===== src/rtl/stream_rr_arbiter.sv =====
// Round-robin arbiter with bounded bursts that shares one stream FIFO write port among NUM_REQ requesters.
// The output stage is registered, so there is 1 cycle from handshake to m_valid; backpressure holds the grant without using up the burst.
module stream_rr_arbiter #(
  parameter int NUM_REQ    = 4,
  parameter int DATA_WIDTH = 8,
  parameter int MAX_BURST  = 4
) (
  input  logic                          clk,
  input  logic                          rst_n,
  input  logic [NUM_REQ-1:0]            s_valid,
  input  logic [NUM_REQ*DATA_WIDTH-1:0] s_data,
  output logic [NUM_REQ-1:0]            s_ready,
  output logic                          m_valid,
  output logic [DATA_WIDTH-1:0]         m_data,
  output logic [$clog2(NUM_REQ)-1:0]    m_src,
  input  logic                          m_ready,
  output logic                          busy
);
  localparam int IW = $clog2(NUM_REQ);
  localparam int CW = $clog2(MAX_BURST + 1);
  localparam logic [IW-1:0] LAST_IDX  = IW'(NUM_REQ - 1);
  localparam logic [CW-1:0] LAST_BEAT = CW'(MAX_BURST - 1);

  typedef enum logic {IDLE, BURST} state_t;

  state_t        state, state_nxt;
  logic [IW-1:0] rr_ptr, rr_ptr_nxt;
  logic [IW-1:0] owner, owner_nxt;
  logic [IW-1:0] idle_cand, cand;
  logic [CW-1:0] beat_cnt, beat_cnt_nxt;
  logic          load_en, any_valid, grant_ok, accept;

  // The +1 wraps explicitly so that non-power-of-2 NUM_REQ never yields an out-of-range index.
  function automatic logic [IW-1:0] wrap_inc(input logic [IW-1:0] x);
    return (x == LAST_IDX) ? '0 : x + IW'(1);
  endfunction

  // The loop walks downward so that the requester closest to rr_ptr is written last and wins.
  always_comb begin
    idle_cand = rr_ptr;
    any_valid = 1'b0;
    for (int k = NUM_REQ - 1; k >= 0; k--) begin
      if (s_valid[(int'(rr_ptr) + k) % NUM_REQ]) begin
        idle_cand = IW'((int'(rr_ptr) + k) % NUM_REQ);
        any_valid = 1'b1;
      end
    end
  end

  assign load_en  = !m_valid || m_ready;
  assign cand     = (state == BURST) ? owner : idle_cand;
  assign grant_ok = (state == IDLE) ? any_valid : s_valid[owner];
  assign accept   = grant_ok && load_en && rst_n;
  assign s_ready  = accept ? (NUM_REQ'(1) << cand) : '0;
  assign busy     = (state == BURST);

  always_comb begin
    state_nxt    = state;
    rr_ptr_nxt   = rr_ptr;
    owner_nxt    = owner;
    beat_cnt_nxt = beat_cnt;
    case (state)
      IDLE: begin
        if (accept) begin
          if (MAX_BURST == 1) begin
            rr_ptr_nxt = wrap_inc(cand);
          end else begin
            state_nxt    = BURST;
            owner_nxt    = cand;
            beat_cnt_nxt = CW'(1);
          end
        end
      end
      BURST: begin
        // When the owner drops valid, the grant is released without transferring a beat.
        if (!s_valid[owner]) begin
          state_nxt    = IDLE;
          rr_ptr_nxt   = wrap_inc(owner);
          beat_cnt_nxt = '0;
        end else if (accept) begin
          if (beat_cnt == LAST_BEAT) begin
            state_nxt    = IDLE;
            rr_ptr_nxt   = wrap_inc(owner);
            beat_cnt_nxt = '0;
          end else begin
            beat_cnt_nxt = beat_cnt + CW'(1);
          end
        end
      end
      default: state_nxt = IDLE;
    endcase
  end

  always_ff @(posedge clk or negedge rst_n) begin
    if (!rst_n) begin
      state    <= IDLE;
      rr_ptr   <= '0;
      owner    <= '0;
      beat_cnt <= '0;
    end else begin
      state    <= state_nxt;
      rr_ptr   <= rr_ptr_nxt;
      owner    <= owner_nxt;
      beat_cnt <= beat_cnt_nxt;
    end
  end

  always_ff @(posedge clk or negedge rst_n) begin
    if (!rst_n) begin
      m_valid <= 1'b0;
      m_data  <= '0;
      m_src   <= '0;
    end else if (load_en) begin
      m_valid <= accept;
      if (accept) begin
        m_data <= s_data[cand*DATA_WIDTH +: DATA_WIDTH];
        m_src  <= cand;
      end
    end
  end
endmodule


===== config.mk =====
export PLATFORM = asap7
export DESIGN_NAME = stream_rr_arbiter
export DESIGN_NICKNAME = d
export VERILOG_FILES = /design/src/rtl/stream_rr_arbiter.sv
export SDC_FILE = /design/constraint.sdc
export NUM_CORES = 1
export LEC_CHECK = 0
export BUFFER_PORTS_ARGS = -buffer_cell BUFx2_ASAP7_75t_R
export CORE_UTILIZATION = 56
export CORNER = TC
export CTS_CLUSTER_DIAMETER = 15
export CTS_CLUSTER_SIZE = 16
export DETAILED_ROUTE_END_ITERATION = 10
export PLACE_DENSITY = 0.9
export SLEW_MARGIN = 20
export SYNTH_ARGS = -nofsm -noshare
export SYNTH_HDL_FRONTEND = slang
export SYNTH_SLANG_ARGS = --single-unit

===== constraint.sdc =====
# times in ps, capacitances in fF
create_clock -name clk -period 460 [get_ports clk]
set_input_delay 46 -clock clk [delete_from_list [all_inputs] [get_ports clk]]
set_output_delay 46 -clock clk [all_outputs]
set_load 10 [all_outputs]

======== Word level (Yosys, flattened, before mapping) ========
Index checks and enable logic that the tools add are counted.
operators by class
  $add $sub $neg .......................... 5
  order comparisons ....................... 5
  eq/ne operators ......................... 6
  shift-type cells ........................ 2
  muxes and demuxes ....................... 38
  bitwise operators ....................... 4
  reductions and logical operators ........ 11
operators with widths
  operator             count
  $shiftx 32x6->8      1
  $mux 2               9
  $mux 1               17
  $lt 3x4->1 const B   3
  $mux 3               4
  $bmux 1 s2           5
  $lt 2x3->1 const B   2
  $pmux 3 s2           1
  $reduce_and 2->1     3
  $reduce_or 2->1      3
  $add 2x1->2 const B  2
  $add 2x2->2 const B  2
  $mux 4               1
  $ne 2x2->1 const B   2
  $shl 1x2->4 const A  1
  $add 3x1->3 const B  1
  $and 1x1->1 const A  3
  $eq 3x2->1 const B   1
  $ne 3x3->1 const B   1
  $reduce_and 3->1     1
  $eq 2x2->1 const B   1
  $logic_and 1x1->1    2
  $ne 2x1->1 const B   1
  $pmux 1 s2           1
  other kinds (3)      3
storage, ports and cells
  register bits after elaboration ......... 19
  input bits .............................. 39

======== Logic depth before layout (Yosys ltp) ========
Gate-level depths: netlist of the first run.
  depth in word-level cells ............... 16
  mapped depth ............................ 8
  depth with buffers taken out ............ 6

======== Worst setup path before layout of the first run ========
No wires, ideal clock.
  kind .................................... register to output
  start point ............................. register state (netlist: busy)
  end point ............................... output port s_ready[0]
  arrival time ............................ 281.7 ps
  required time ........................... 414.0 ps
  slack ................................... 132.3 ps
  stages on the path, launching flop included .. 7
  path through ............................ DFFASRHQNx1 > BUFx3 > NOR2x1 > OA211x2 > AOI211x1 > AND2x2 > OA211x2
on the way
  word-level cells in the longest chain between the ends .. 4
RTL lines
  item                            line  RTL
  start, declared                 26    state_t state, state_nxt;
  start signal, assigned          101   state <= state_nxt;
  $mux 1                          52    assign grant_ok = (state == IDLE) ? any_valid : s_valid[owner];
  $logic_and 1x1->1 (2 in a row)  53    assign accept = grant_ok && load_en && rst_n;
  $mux 4 (*)                      54    assign s_ready = accept ? (NUM_REQ'(1) << cand) : '0;
  end, declared                   12    output logic [NUM_REQ-1:0] s_ready,
Mark *: on every way between the ends. The rest lies on a longest branch, timed or not.

======== Worst setup path in the final report of the first run ========
  start point ............................. register state (netlist: busy)
  end point ............................... output port s_ready[3]
Same word-level chain as after synthesis.

==> impl_metrics.env, run 1 <==
export IMPL_final_core_util_pct=75.4
export IMPL_hold_depth=2
export IMPL_antenna_cells=0
export IMPL_cp_max_fo=15
export IMPL_drt_iter0_markers=44
export IMPL_dpl_hpwl_um=389
export IMPL_cp_end_kind="primary output"
export IMPL_synth_area_leader_cell="DFFASRHQNx1"
export IMPL_ys_seq_area_share_pct=32.7
export IMPL_start_util_pct=59.8
export IMPL_fp_coreArea_um2=36.9
export IMPL_io_buffer_count=54
export IMPL_syn_inst=161
export IMPL_drive_gt1_share_pct=54.3
export IMPL_m4RoutedLength_um=54
export IMPL_timing_fmax_mhz=2420
export IMPL_drv_cap=0
export IMPL_cts_buffers=3
export IMPL_slowest_delay_ps=66
export IMPL_grt_overflow_total=0
export IMPL_layout_commonest_cell="BUFx2"
export IMPL_ys_flop_type="DFFASRHQNx1"
export IMPL_die_h_um=8.27
export IMPL_crit_chain="INVx1, AND2x2, AO211x2, NOR2x1, AND2x2, BUFx2"
export IMPL_post_drt_wl_per_cell_um=1.79
export IMPL_p_leak_nw=18.4
export IMPL_worst_path_most_repeated_cell="AND2x2"
export IMPL_min_period_over_period_pct=89.8
export IMPL_layout_common_cells="57 x BUFx2, 25 x OA211x2, 19 x INVx1, 19 x DFFASRHQNx1, 19 x TIEHIx1"
export IMPL_critPathKind="flop to primary output"
export IMPL_num_rows=22
export IMPL_required_ps=414
export IMPL_nNetsFinal=270
export IMPL_fp_dieW_um=8.27
export IMPL_min_period_ps=413
export IMPL_status="complete, no violations"
export IMPL_wirelength_m2_um=171
export IMPL_p_per_area_nw_per_um2=16300
export IMPL_avgSynthCellArea_um2=0.137
export IMPL_dieArea_um2=68.5
export IMPL_hp_class="input pin to flop"
export IMPL_synth_area_top_cells="DFFASRHQNx1 33%, OA211x2 13%, AO21x1 6.7%"
export IMPL_slew_violations=0
export IMPL_path_delay_family="simple AND/OR/NAND/NOR gates"
export IMPL_syn2layout_area_growth_pct=26.1
export IMPL_async_reset_ff_share_pct=100
export IMPL_cts_tree="built"
export IMPL_ys_warnings_count=1
export IMPL_timing_slew_headroom_pct=65.5
export IMPL_min_from="m_ready"
export IMPL_synthesis_area_um2=22.0
export IMPL_synth_distinct_cells=30
export IMPL_setup_viol_count_final=0
export IMPL_grt_pass1_wl_um=798
export IMPL_m3_length_um=238
export IMPL_clockBufferDepth=2
export IMPL_tightestPinTransition_ps=110
export IMPL_cts_root_buffer="BUFx2"
export IMPL_grt_use_total_pct=9.19
export IMPL_clk_latency_ps=47
export IMPL_h_tree_depth=1
export IMPL_routed_top_layer="M5"
export IMPL_cp_arrival_ps=367
export IMPL_tns_ps=0
export IMPL_post_cts_resized=0
export IMPL_r2r_start="rr_ptr[0]$_DFFE_PN0P_"
export IMPL_pin_count=55
export IMPL_rsz0062_at_grt="false"
export IMPL_detail_route_first_pass_iterations=4
export IMPL_cts_sinks=19
export IMPL_place_congestion=0.503
export IMPL_final_antenna_net_count=0
export IMPL_ctsHoldBuffers=0
export IMPL_peakVddDrop_mv=4.65
export IMPL_reg2reg_to="m_data[6]$_DFFE_PN0P_"
export IMPL_wl_um=491
export IMPL_r2r_cells=5
export IMPL_crit_path_start_kind="flop"
export IMPL_hold_viol=0
export IMPL_slowest_stage="DFFASRHQNx1"
export IMPL_rrSetupSlack_ps=139
export IMPL_synth_top_area_share_pct=32.7
export IMPL_drc=0
export IMPL_cts_setup_buffers=0
export IMPL_grt_pass1_vias=1797
export IMPL_grt_max_degree=20
export IMPL_min_to="m_valid$_DFFE_PN0P_"
export IMPL_fin_worst_skew_ps=4.61
export IMPL_via_count=1867
export IMPL_clk_pin_slew_ps=35
export IMPL_path_buf_inv=2
export IMPL_synth_seq_cells=19
export IMPL_viasPerCell=6.81
-- worst max-delay path by stage --
stage               cells past startpoint      startpoint    endpoint
detailed placement                      6  busy$_DFF_PN0_  s_ready[3]
global route                            6  busy$_DFF_PN0_  s_ready[3]
finish                                  6  busy$_DFF_PN0_  s_ready[3]
CTS                                     6  busy$_DFF_PN0_  s_ready[3]
floorplan                               6  busy$_DFF_PN0_  s_ready[0]
global placement                        6  busy$_DFF_PN0_  s_ready[3]
-- stage by stage --
step	worst slack (ps)	instances	cell area (um2)	total power [mW]	hold slack (ps)
6_report	46.9	274	27.8	0.454	5.06
5_1_grt	33.2	274	27.8	0.470	2.33
4_1_cts	48.5	274	27.8	0.455	4.78
3_5_place_dp	106	270	27.4	0.424	62.4
3_3_place_gp	111	270	27.4	0.422	61.6
2_1_floorplan	132	179	22.8	0.386	24.8
-- metal layers --
layer  global-route usage [%]  vias up
M6                          0        0
M5                       3.22        0
M2                       20.1      987
M3                       18.7      126
M7                          0        -
M1                          -      719
M4                       2.64       35
-- cell usage after synthesis, drive strengths merged (2+ instances only) --
master and count:
OAI21 2, OA21 8, AO31 2, OA22 3, NAND2 4, OR2 6
AOI22 2, AO222 5, AOI21 4, OA31 3, OA211 25, AND2 7
AO22 4, INV 19, DFFASRHQN 19, OR3 2, AO21 17, AOI211 3
NOR2 9, BUF 10
-- sequential cells by signal, indices dropped and copies added, names as in the netlist --
register and cells:
m_data 8, rr_ptr 2, m_src 2, busy 1, beat_cnt 3, m_valid 1, owner 2
-- report_power, final --
group / switching, mW / internal [mW]
sequential: 0.0204 / 0.0820
clock: 0.0159 / 0.0158
combinational: 0.189 / 0.131
total: 0.225 / 0.229
-- cell families (layout without fill, tap and decap cells) --
group,after synthesis,after routing,share of synthesized area (%)
and+or+nand+nor,31,31,12.4
AOI/OAI and AO/OA,80,80,46.0
xor gates and xnor gates,1,1,0.728
buffers and inverters,29,80,8.00
other,1,19,0.198
DFF,19,19,32.7
-- worst register-to-register path, stage delays in order, from the launching register on --
cell,delay [ps]
DFFASRHQNx1,88
AO22x1,47
AO21x1,59
OA211x2,57
AO21x1,23
AO222x2,41
-- cell type report --
cell class	instances	area [um2]
Multi-Input combinational cell	112	13.0
Timing Repair Buffer	57	4.20
Fill cell	216	9.08
Sequential cell	19	7.20
Tie cell	19	0.831
Tap cell	44	1.28
Inverter	19	0.831
Clock buffer	4	0.423
No activity file was read; power rests on OpenSTA's default activity.
==> run 2: changes to the inputs <==
--- a/config.mk
+++ b/config.mk
@@ -5,13 +5,15 @@
 export SDC_FILE = /design/constraint.sdc
 export NUM_CORES = 1
 export LEC_CHECK = 0
-export BUFFER_PORTS_ARGS = -buffer_cell BUFx2_ASAP7_75t_R
-export CORE_UTILIZATION = 56
+export BUFFER_PORTS_ARGS = -buffer_cell BUFx4_ASAP7_75t_R
+export CELL_PAD_IN_SITES_DETAIL_PLACEMENT = 1
+export CELL_PAD_IN_SITES_GLOBAL_PLACEMENT = 1
+export CORE_UTILIZATION = 43
 export CORNER = TC
 export CTS_CLUSTER_DIAMETER = 15
 export CTS_CLUSTER_SIZE = 16
 export DETAILED_ROUTE_END_ITERATION = 10
-export PLACE_DENSITY = 0.9
+export PLACE_DENSITY = 0.89
 export SLEW_MARGIN = 20
 export SYNTH_ARGS = -nofsm -noshare
 export SYNTH_HDL_FRONTEND = slang
==> run 2 against run 1 <==
Net effect:
- via count rose by 0.75%
- final cell count rose by 2.9%
- combinational power rose by 5%
- die area rose by 23%
- cell area rose by 6.4%
- sequential power barely moved
- critical path type unchanged
- highest routed layer unchanged
==> impl_metrics.env, run 2 (same netlist as run 1, synthesis figures left out) <==
export IMPL_wl_um=534
export IMPL_pin_count=55
export IMPL_antenna_cells=0
export IMPL_die_h_um=9.16
export IMPL_grt_max_degree=21
export IMPL_detail_route_first_pass_iterations=3
export IMPL_via_count=1881
export IMPL_hp_class="input pin to flop"
export IMPL_hold_viol=0
export IMPL_syn2layout_area_growth_pct=34.3
export IMPL_setup_viol_count_final=0
export IMPL_fp_dieW_um=9.16
export IMPL_io_buffer_count=54
export IMPL_viasPerCell=6.67
export IMPL_timing_hold_ws_ps=8.58
export IMPL_post_drt_wl_per_cell_um=1.89
export IMPL_place_congestion=0.550
export IMPL_cp_end_kind="primary output"
export IMPL_clockBufferDepth=2
export IMPL_cp_arrival_ps=368
export IMPL_required_ps=414
export IMPL_grt_pass1_wl_um=872
export IMPL_grt_pass1_vias=1866
export IMPL_drt_iter0_markers=17
export IMPL_nNetsFinal=270
export IMPL_timing_fmax_mhz=2420
export IMPL_num_rows=26
export IMPL_tns_ps=0
export IMPL_p_leak_nw=21.3
export IMPL_cts_tree="built"
export IMPL_crit_path_start_kind="flop"
export IMPL_critPathKind="flop to primary output"
export IMPL_p_per_area_nw_per_um2=15900
export IMPL_peakVddDrop_mv=2.28
export IMPL_h_tree_depth=1
export IMPL_largest_register="m_data"
export IMPL_cts_sinks=19
export IMPL_timing_slew_headroom_pct=66.2
export IMPL_grt_overflow_total=0
export IMPL_fp_coreArea_um2=50.0
export IMPL_start_util_pct=44.1
export IMPL_cts_root_buffer="BUFx2"
export IMPL_clk_latency_ps=47
export IMPL_tightestPinTransition_ps=108
export IMPL_cp_max_fo=15
export IMPL_final_antenna_net_count=0
export IMPL_drv_cap=0
export IMPL_drc=0
export IMPL_dpl_hpwl_um=428
export IMPL_reg_top3="m_data: 8 flops, beat_cnt: 3 flops"
export IMPL_clk_pin_slew_ps=35
export IMPL_min_period_ps=414
export IMPL_min_period_over_period_pct=90.0
export IMPL_status="complete, no violations"
export IMPL_rrSetupSlack_ps=140
export IMPL_dieArea_um2=83.9
export IMPL_layout_commonest_cell="BUFx4"
export IMPL_drive_gt1_share_pct=54.3
export IMPL_largest_reg_flops=8
export IMPL_cts_buffers=3
export IMPL_layout_common_cells="54 x BUFx4, 25 x OA211x2, 19 x INVx1, 19 x DFFASRHQNx1, 19 x TIEHIx1"
export IMPL_fin_worst_skew_ps=3.68
export IMPL_grt_use_total_pct=7.97
export IMPL_power_total_mw=0.470
export IMPL_slew_violations=0
export IMPL_cts_setup_buffers=0
export IMPL_rsz0062_at_grt="false"
run 2: cell count changes in the layout (fill, tap and decap cells not counted):
| cell | delta |
|---|---|
| BUFx2 | -53 |
| BUFx3 | -1 |
| BUFx4 | +54 |
run 2: cell type report:
cell class,count,area [um2]
Fill cell,386,20.4
Multi-Input combinational cell,112,13.0
Sequential cell,19,7.20
Timing Repair Buffer,57,5.76
Tap cell,52,1.52
Inverter,19,0.831
Tie cell,19,0.831
Clock buffer,4,0.423
run 2: final timing paths:
path | from | endpoint | depth (start not counted)
worst min register to register | m_valid$_DFFE_PN0P_ | m_valid$_DFFE_PN0P_ | 1
max in group asynchronous | rst_n | m_src[0]$_DFFE_PN0P_ | 2
worst max register to register | rr_ptr[0]$_DFFE_PN0P_ | m_data[1]$_DFFE_PN0P_ | 5
min in group asynchronous | rst_n | m_data[1]$_DFFE_PN0P_ | 2
worst min-delay path | m_ready | m_valid$_DFFE_PN0P_ | 2
worst max-delay path | busy$_DFF_PN0_ | s_ready[3] | 6
run 2: layer usage:
metal  vias to the layer above  part of all wire, %  wire (um)  global-route usage [%]
M7                           -                    0          0                       0
M6                           0                    0          0                       0
M5                           0                  6.9         37                    3.75
M4                          43                  7.5         40                    2.11
M3                         110                   51        270                    16.7
M2                        1009                   35        186                    16.0
M1                         719                    -          -                       -
run 2: report_power, final:
| group | switching [mW] | internal (mW) |
|---|---|---|
| combinational | 0.188 | 0.146 |
| sequential | 0.0212 | 0.0820 |
| clock | 0.0161 | 0.0158 |
| total | 0.226 | 0.244 |
run 2: through the flow:
stage	util, %	cell area (um2)	setup slack (ps)	cells
after global placement	58.2	29.1	109	277
after CTS	59.1	29.6	47.1	282
after detailed placement	58.2	29.1	106	277
after global routing	59.1	29.6	30.7	282
after floorplan	-	22.8	132	179
final	59.1	29.6	46.0	282
run 2: critical path, stage by stage (launching register included):
cell         delay, ps
DFFASRHQNx1         67
INVx1               47
AND2x2              41
AO211x2             58
NOR2x1              38
AND2x2              30
BUFx4               35
run 2: timing repair:
action,in CTS,in global routing
hold buffers,1,0
resized for setup,0,0
endpoints found under the hold margin,15,0
==> run 3: changes to the inputs <==
--- a/config.mk
+++ b/config.mk
@@ -6,9 +6,9 @@
 export NUM_CORES = 1
 export LEC_CHECK = 0
 export BUFFER_PORTS_ARGS = -buffer_cell BUFx4_ASAP7_75t_R
-export CELL_PAD_IN_SITES_DETAIL_PLACEMENT = 1
-export CELL_PAD_IN_SITES_GLOBAL_PLACEMENT = 1
-export CORE_UTILIZATION = 43
+export CELL_PAD_IN_SITES_DETAIL_PLACEMENT = 2
+export CELL_PAD_IN_SITES_GLOBAL_PLACEMENT = 2
+export CORE_UTILIZATION = 35
 export CORNER = TC
 export CTS_CLUSTER_DIAMETER = 15
 export CTS_CLUSTER_SIZE = 16
==> run 3 against run 2 <==
Net effect:
- first-iteration DRC count grew to 3.5 times the previous value
- setup slack worse by 7.2 ps
- flip-flop and latch count stayed put
- combinational power is 2% higher
- cell area is 0.59% higher
- sequential share of layout area is 0.14 points lower
- critical path depth stayed put
- clock power hardly changed
==> impl_metrics.env, run 3 (same netlist as run 1, synthesis figures left out) <==
export IMPL_clk_latency_ps=46
export IMPL_drive_gt1_share_pct=54.3
export IMPL_layout_commonest_cell="BUFx4"
export IMPL_fp_dieW_um=9.94
export IMPL_cp_max_fo=15
export IMPL_crit_path_start_kind="flop"
export IMPL_largest_reg_flops=8
export IMPL_p_switching_mw=0.231
export IMPL_final_core_util_pct=48.2
export IMPL_nNetsFinal=270
export IMPL_cp_end_kind="primary output"
export IMPL_status="complete, no violations"
export IMPL_seq_power_share_pct=21.7
export IMPL_start_util_pct=35.7
export IMPL_comb_power_share_pct=71.7
export IMPL_p_int_mw=0.245
export IMPL_tns_ps=0
export IMPL_antenna_cells=0
export IMPL_cts_sinks=19
export IMPL_num_rows=29
export IMPL_timing_hold_ws_ps=9.95
export IMPL_p_leak_nw=21.3
export IMPL_timing_fmax_mhz=2370
export IMPL_m4RoutedLength_um=32
export IMPL_final_antenna_net_count=0
export IMPL_drc=0
export IMPL_die_h_um=9.94
export IMPL_hp_class="input pin to flop"
export IMPL_via_count=1887
export IMPL_dieArea_um2=98.7
export IMPL_drt_iter0_markers=59
export IMPL_fin_worst_skew_ps=3.65
export IMPL_slew_violations=0
export IMPL_clk_pin_slew_ps=35
export IMPL_wirelength_m2_um=245
export IMPL_power_share_switching_pct=48.6
export IMPL_io_buffer_count=54
export IMPL_grt_max_degree=21
export IMPL_syn2layout_area_growth_pct=35.1
export IMPL_p_per_area_nw_per_um2=16000
export IMPL_rsz0062_at_grt="false"
export IMPL_fp_coreArea_um2=61.7
export IMPL_min_period_over_period_pct=91.6
export IMPL_tightestPinTransition_ps=115
export IMPL_detail_route_first_pass_iterations=3
export IMPL_pre_cts_slack_ps=99.6
export IMPL_cts_buffers=3
export IMPL_cts_tree="built"
export IMPL_grt_pass1_vias=1942
export IMPL_routed_top_layer="M5"
export IMPL_critPathKind="flop to primary output"
export IMPL_viasPerCell=6.55
export IMPL_layout_common_cells="54 x BUFx4, 25 x OA211x2, 19 x INVx1, 19 x DFFASRHQNx1, 19 x TIEHIx1"
export IMPL_required_ps=414
export IMPL_clockBufferDepth=2
export IMPL_worst_path_most_repeated_cell="AND2x2"
export IMPL_cts_root_buffer="BUFx2"
export IMPL_path_buf_inv=2
export IMPL_place_congestion=0.554
export IMPL_largest_register="m_data"
export IMPL_slowest_delay_ps=67
export IMPL_wl_um=614
export IMPL_grt_use_total_pct=7.78
export IMPL_h_tree_depth=1
export IMPL_reg_top3="m_data: 8 flops, beat_cnt: 3 flops"
export IMPL_pin_count=55
export IMPL_drv_cap=0
export IMPL_slowest_stage="DFFASRHQNx1"
export IMPL_dpl_hpwl_um=465
export IMPL_cp_arrival_ps=375
export IMPL_worst_slack_ps=38.8
export IMPL_min_period_ps=421
export IMPL_hold_viol=0
export IMPL_path_delay_family="simple AND/OR/NAND/NOR gates"
export IMPL_post_drt_wl_per_cell_um=2.13
export IMPL_grt_pass1_wl_um=975
export IMPL_grt_overflow_total=0
export IMPL_timing_slew_headroom_pct=64.0
export IMPL_crit_chain="INVx1, AND2x2, AO211x2, NOR2x1, AND2x2, BUFx4"
export IMPL_setup_viol_count_final=0
export IMPL_m3_length_um=306
export IMPL_p_clk_share_pct=6.7
export IMPL_peakVddDrop_mv=3.29
==> run 3: cell counts in the layout (fill, tap and decap cells not counted) <==
Identical to the previous run, type by type.
==> run 3: path summary, 6_finish.rpt <==
check                      depth (start not counted)             startpoint  slack, ps                    end
setup / recovery                                   6         busy$_DFF_PN0_         39             s_ready[3]
hold / removal                                     2                m_ready         10    m_valid$_DFFE_PN0P_
min in group asynchronous                          2                  rst_n         15  m_data[3]$_DFFE_PN0P_
hold reg to reg                                    1    m_valid$_DFFE_PN0P_         62    m_valid$_DFFE_PN0P_
setup reg to reg                                   5  rr_ptr[0]$_DFFE_PN0P_        136  m_data[6]$_DFFE_PN0P_
max in group asynchronous                          2                  rst_n        425    m_valid$_DFFE_PN0P_
==> run 3: area by class of cell <==
cell class              count  area, um2
well taps                  58       1.69
tie cells                  19      0.831
inverters                  19      0.831
flip-flops and latches     19       7.20
clock buffers               4      0.423
repair buffers             57       5.76
fillers                   434       32.0
multi-input cells         112       13.0
==> run 3: power by group through the flow <==
stage               clock, mW  sequential, mW  combinational (mW)
floorplan                   0          0.0959               0.290
global placement            0           0.104               0.337
detailed placement          0           0.105               0.340
CTS                    0.0320           0.103               0.343
global route           0.0332           0.105               0.354
finish                 0.0317           0.103               0.341
==> run 3: metal layers <==
layer | GRT usage (%) | vias up
M4 | 1.28 | 33
M7 | 0 | -
M3 | 16.5 | 92
M6 | 0 | 0
M1 | - | 719
M2 | 17.0 | 1043
M5 | 2.80 | 0
==> run 3: stage by stage <==
stage	total power, mW	cells	instance area, um2
floorplan	0.386	179	22.8
global placement	0.441	283	29.3
detailed placement	0.445	283	29.3
CTS	0.478	288	29.8
global route	0.492	288	29.8
finish	0.476	288	29.8
==> run 3: what timing repair did <==
item,4_1_cts,5_1_grt
hold buffers,1,0
hold endpoints to repair,5,0
setup endpoints to repair,0,0
gates resized for setup,0,0
setup buffers,0,0
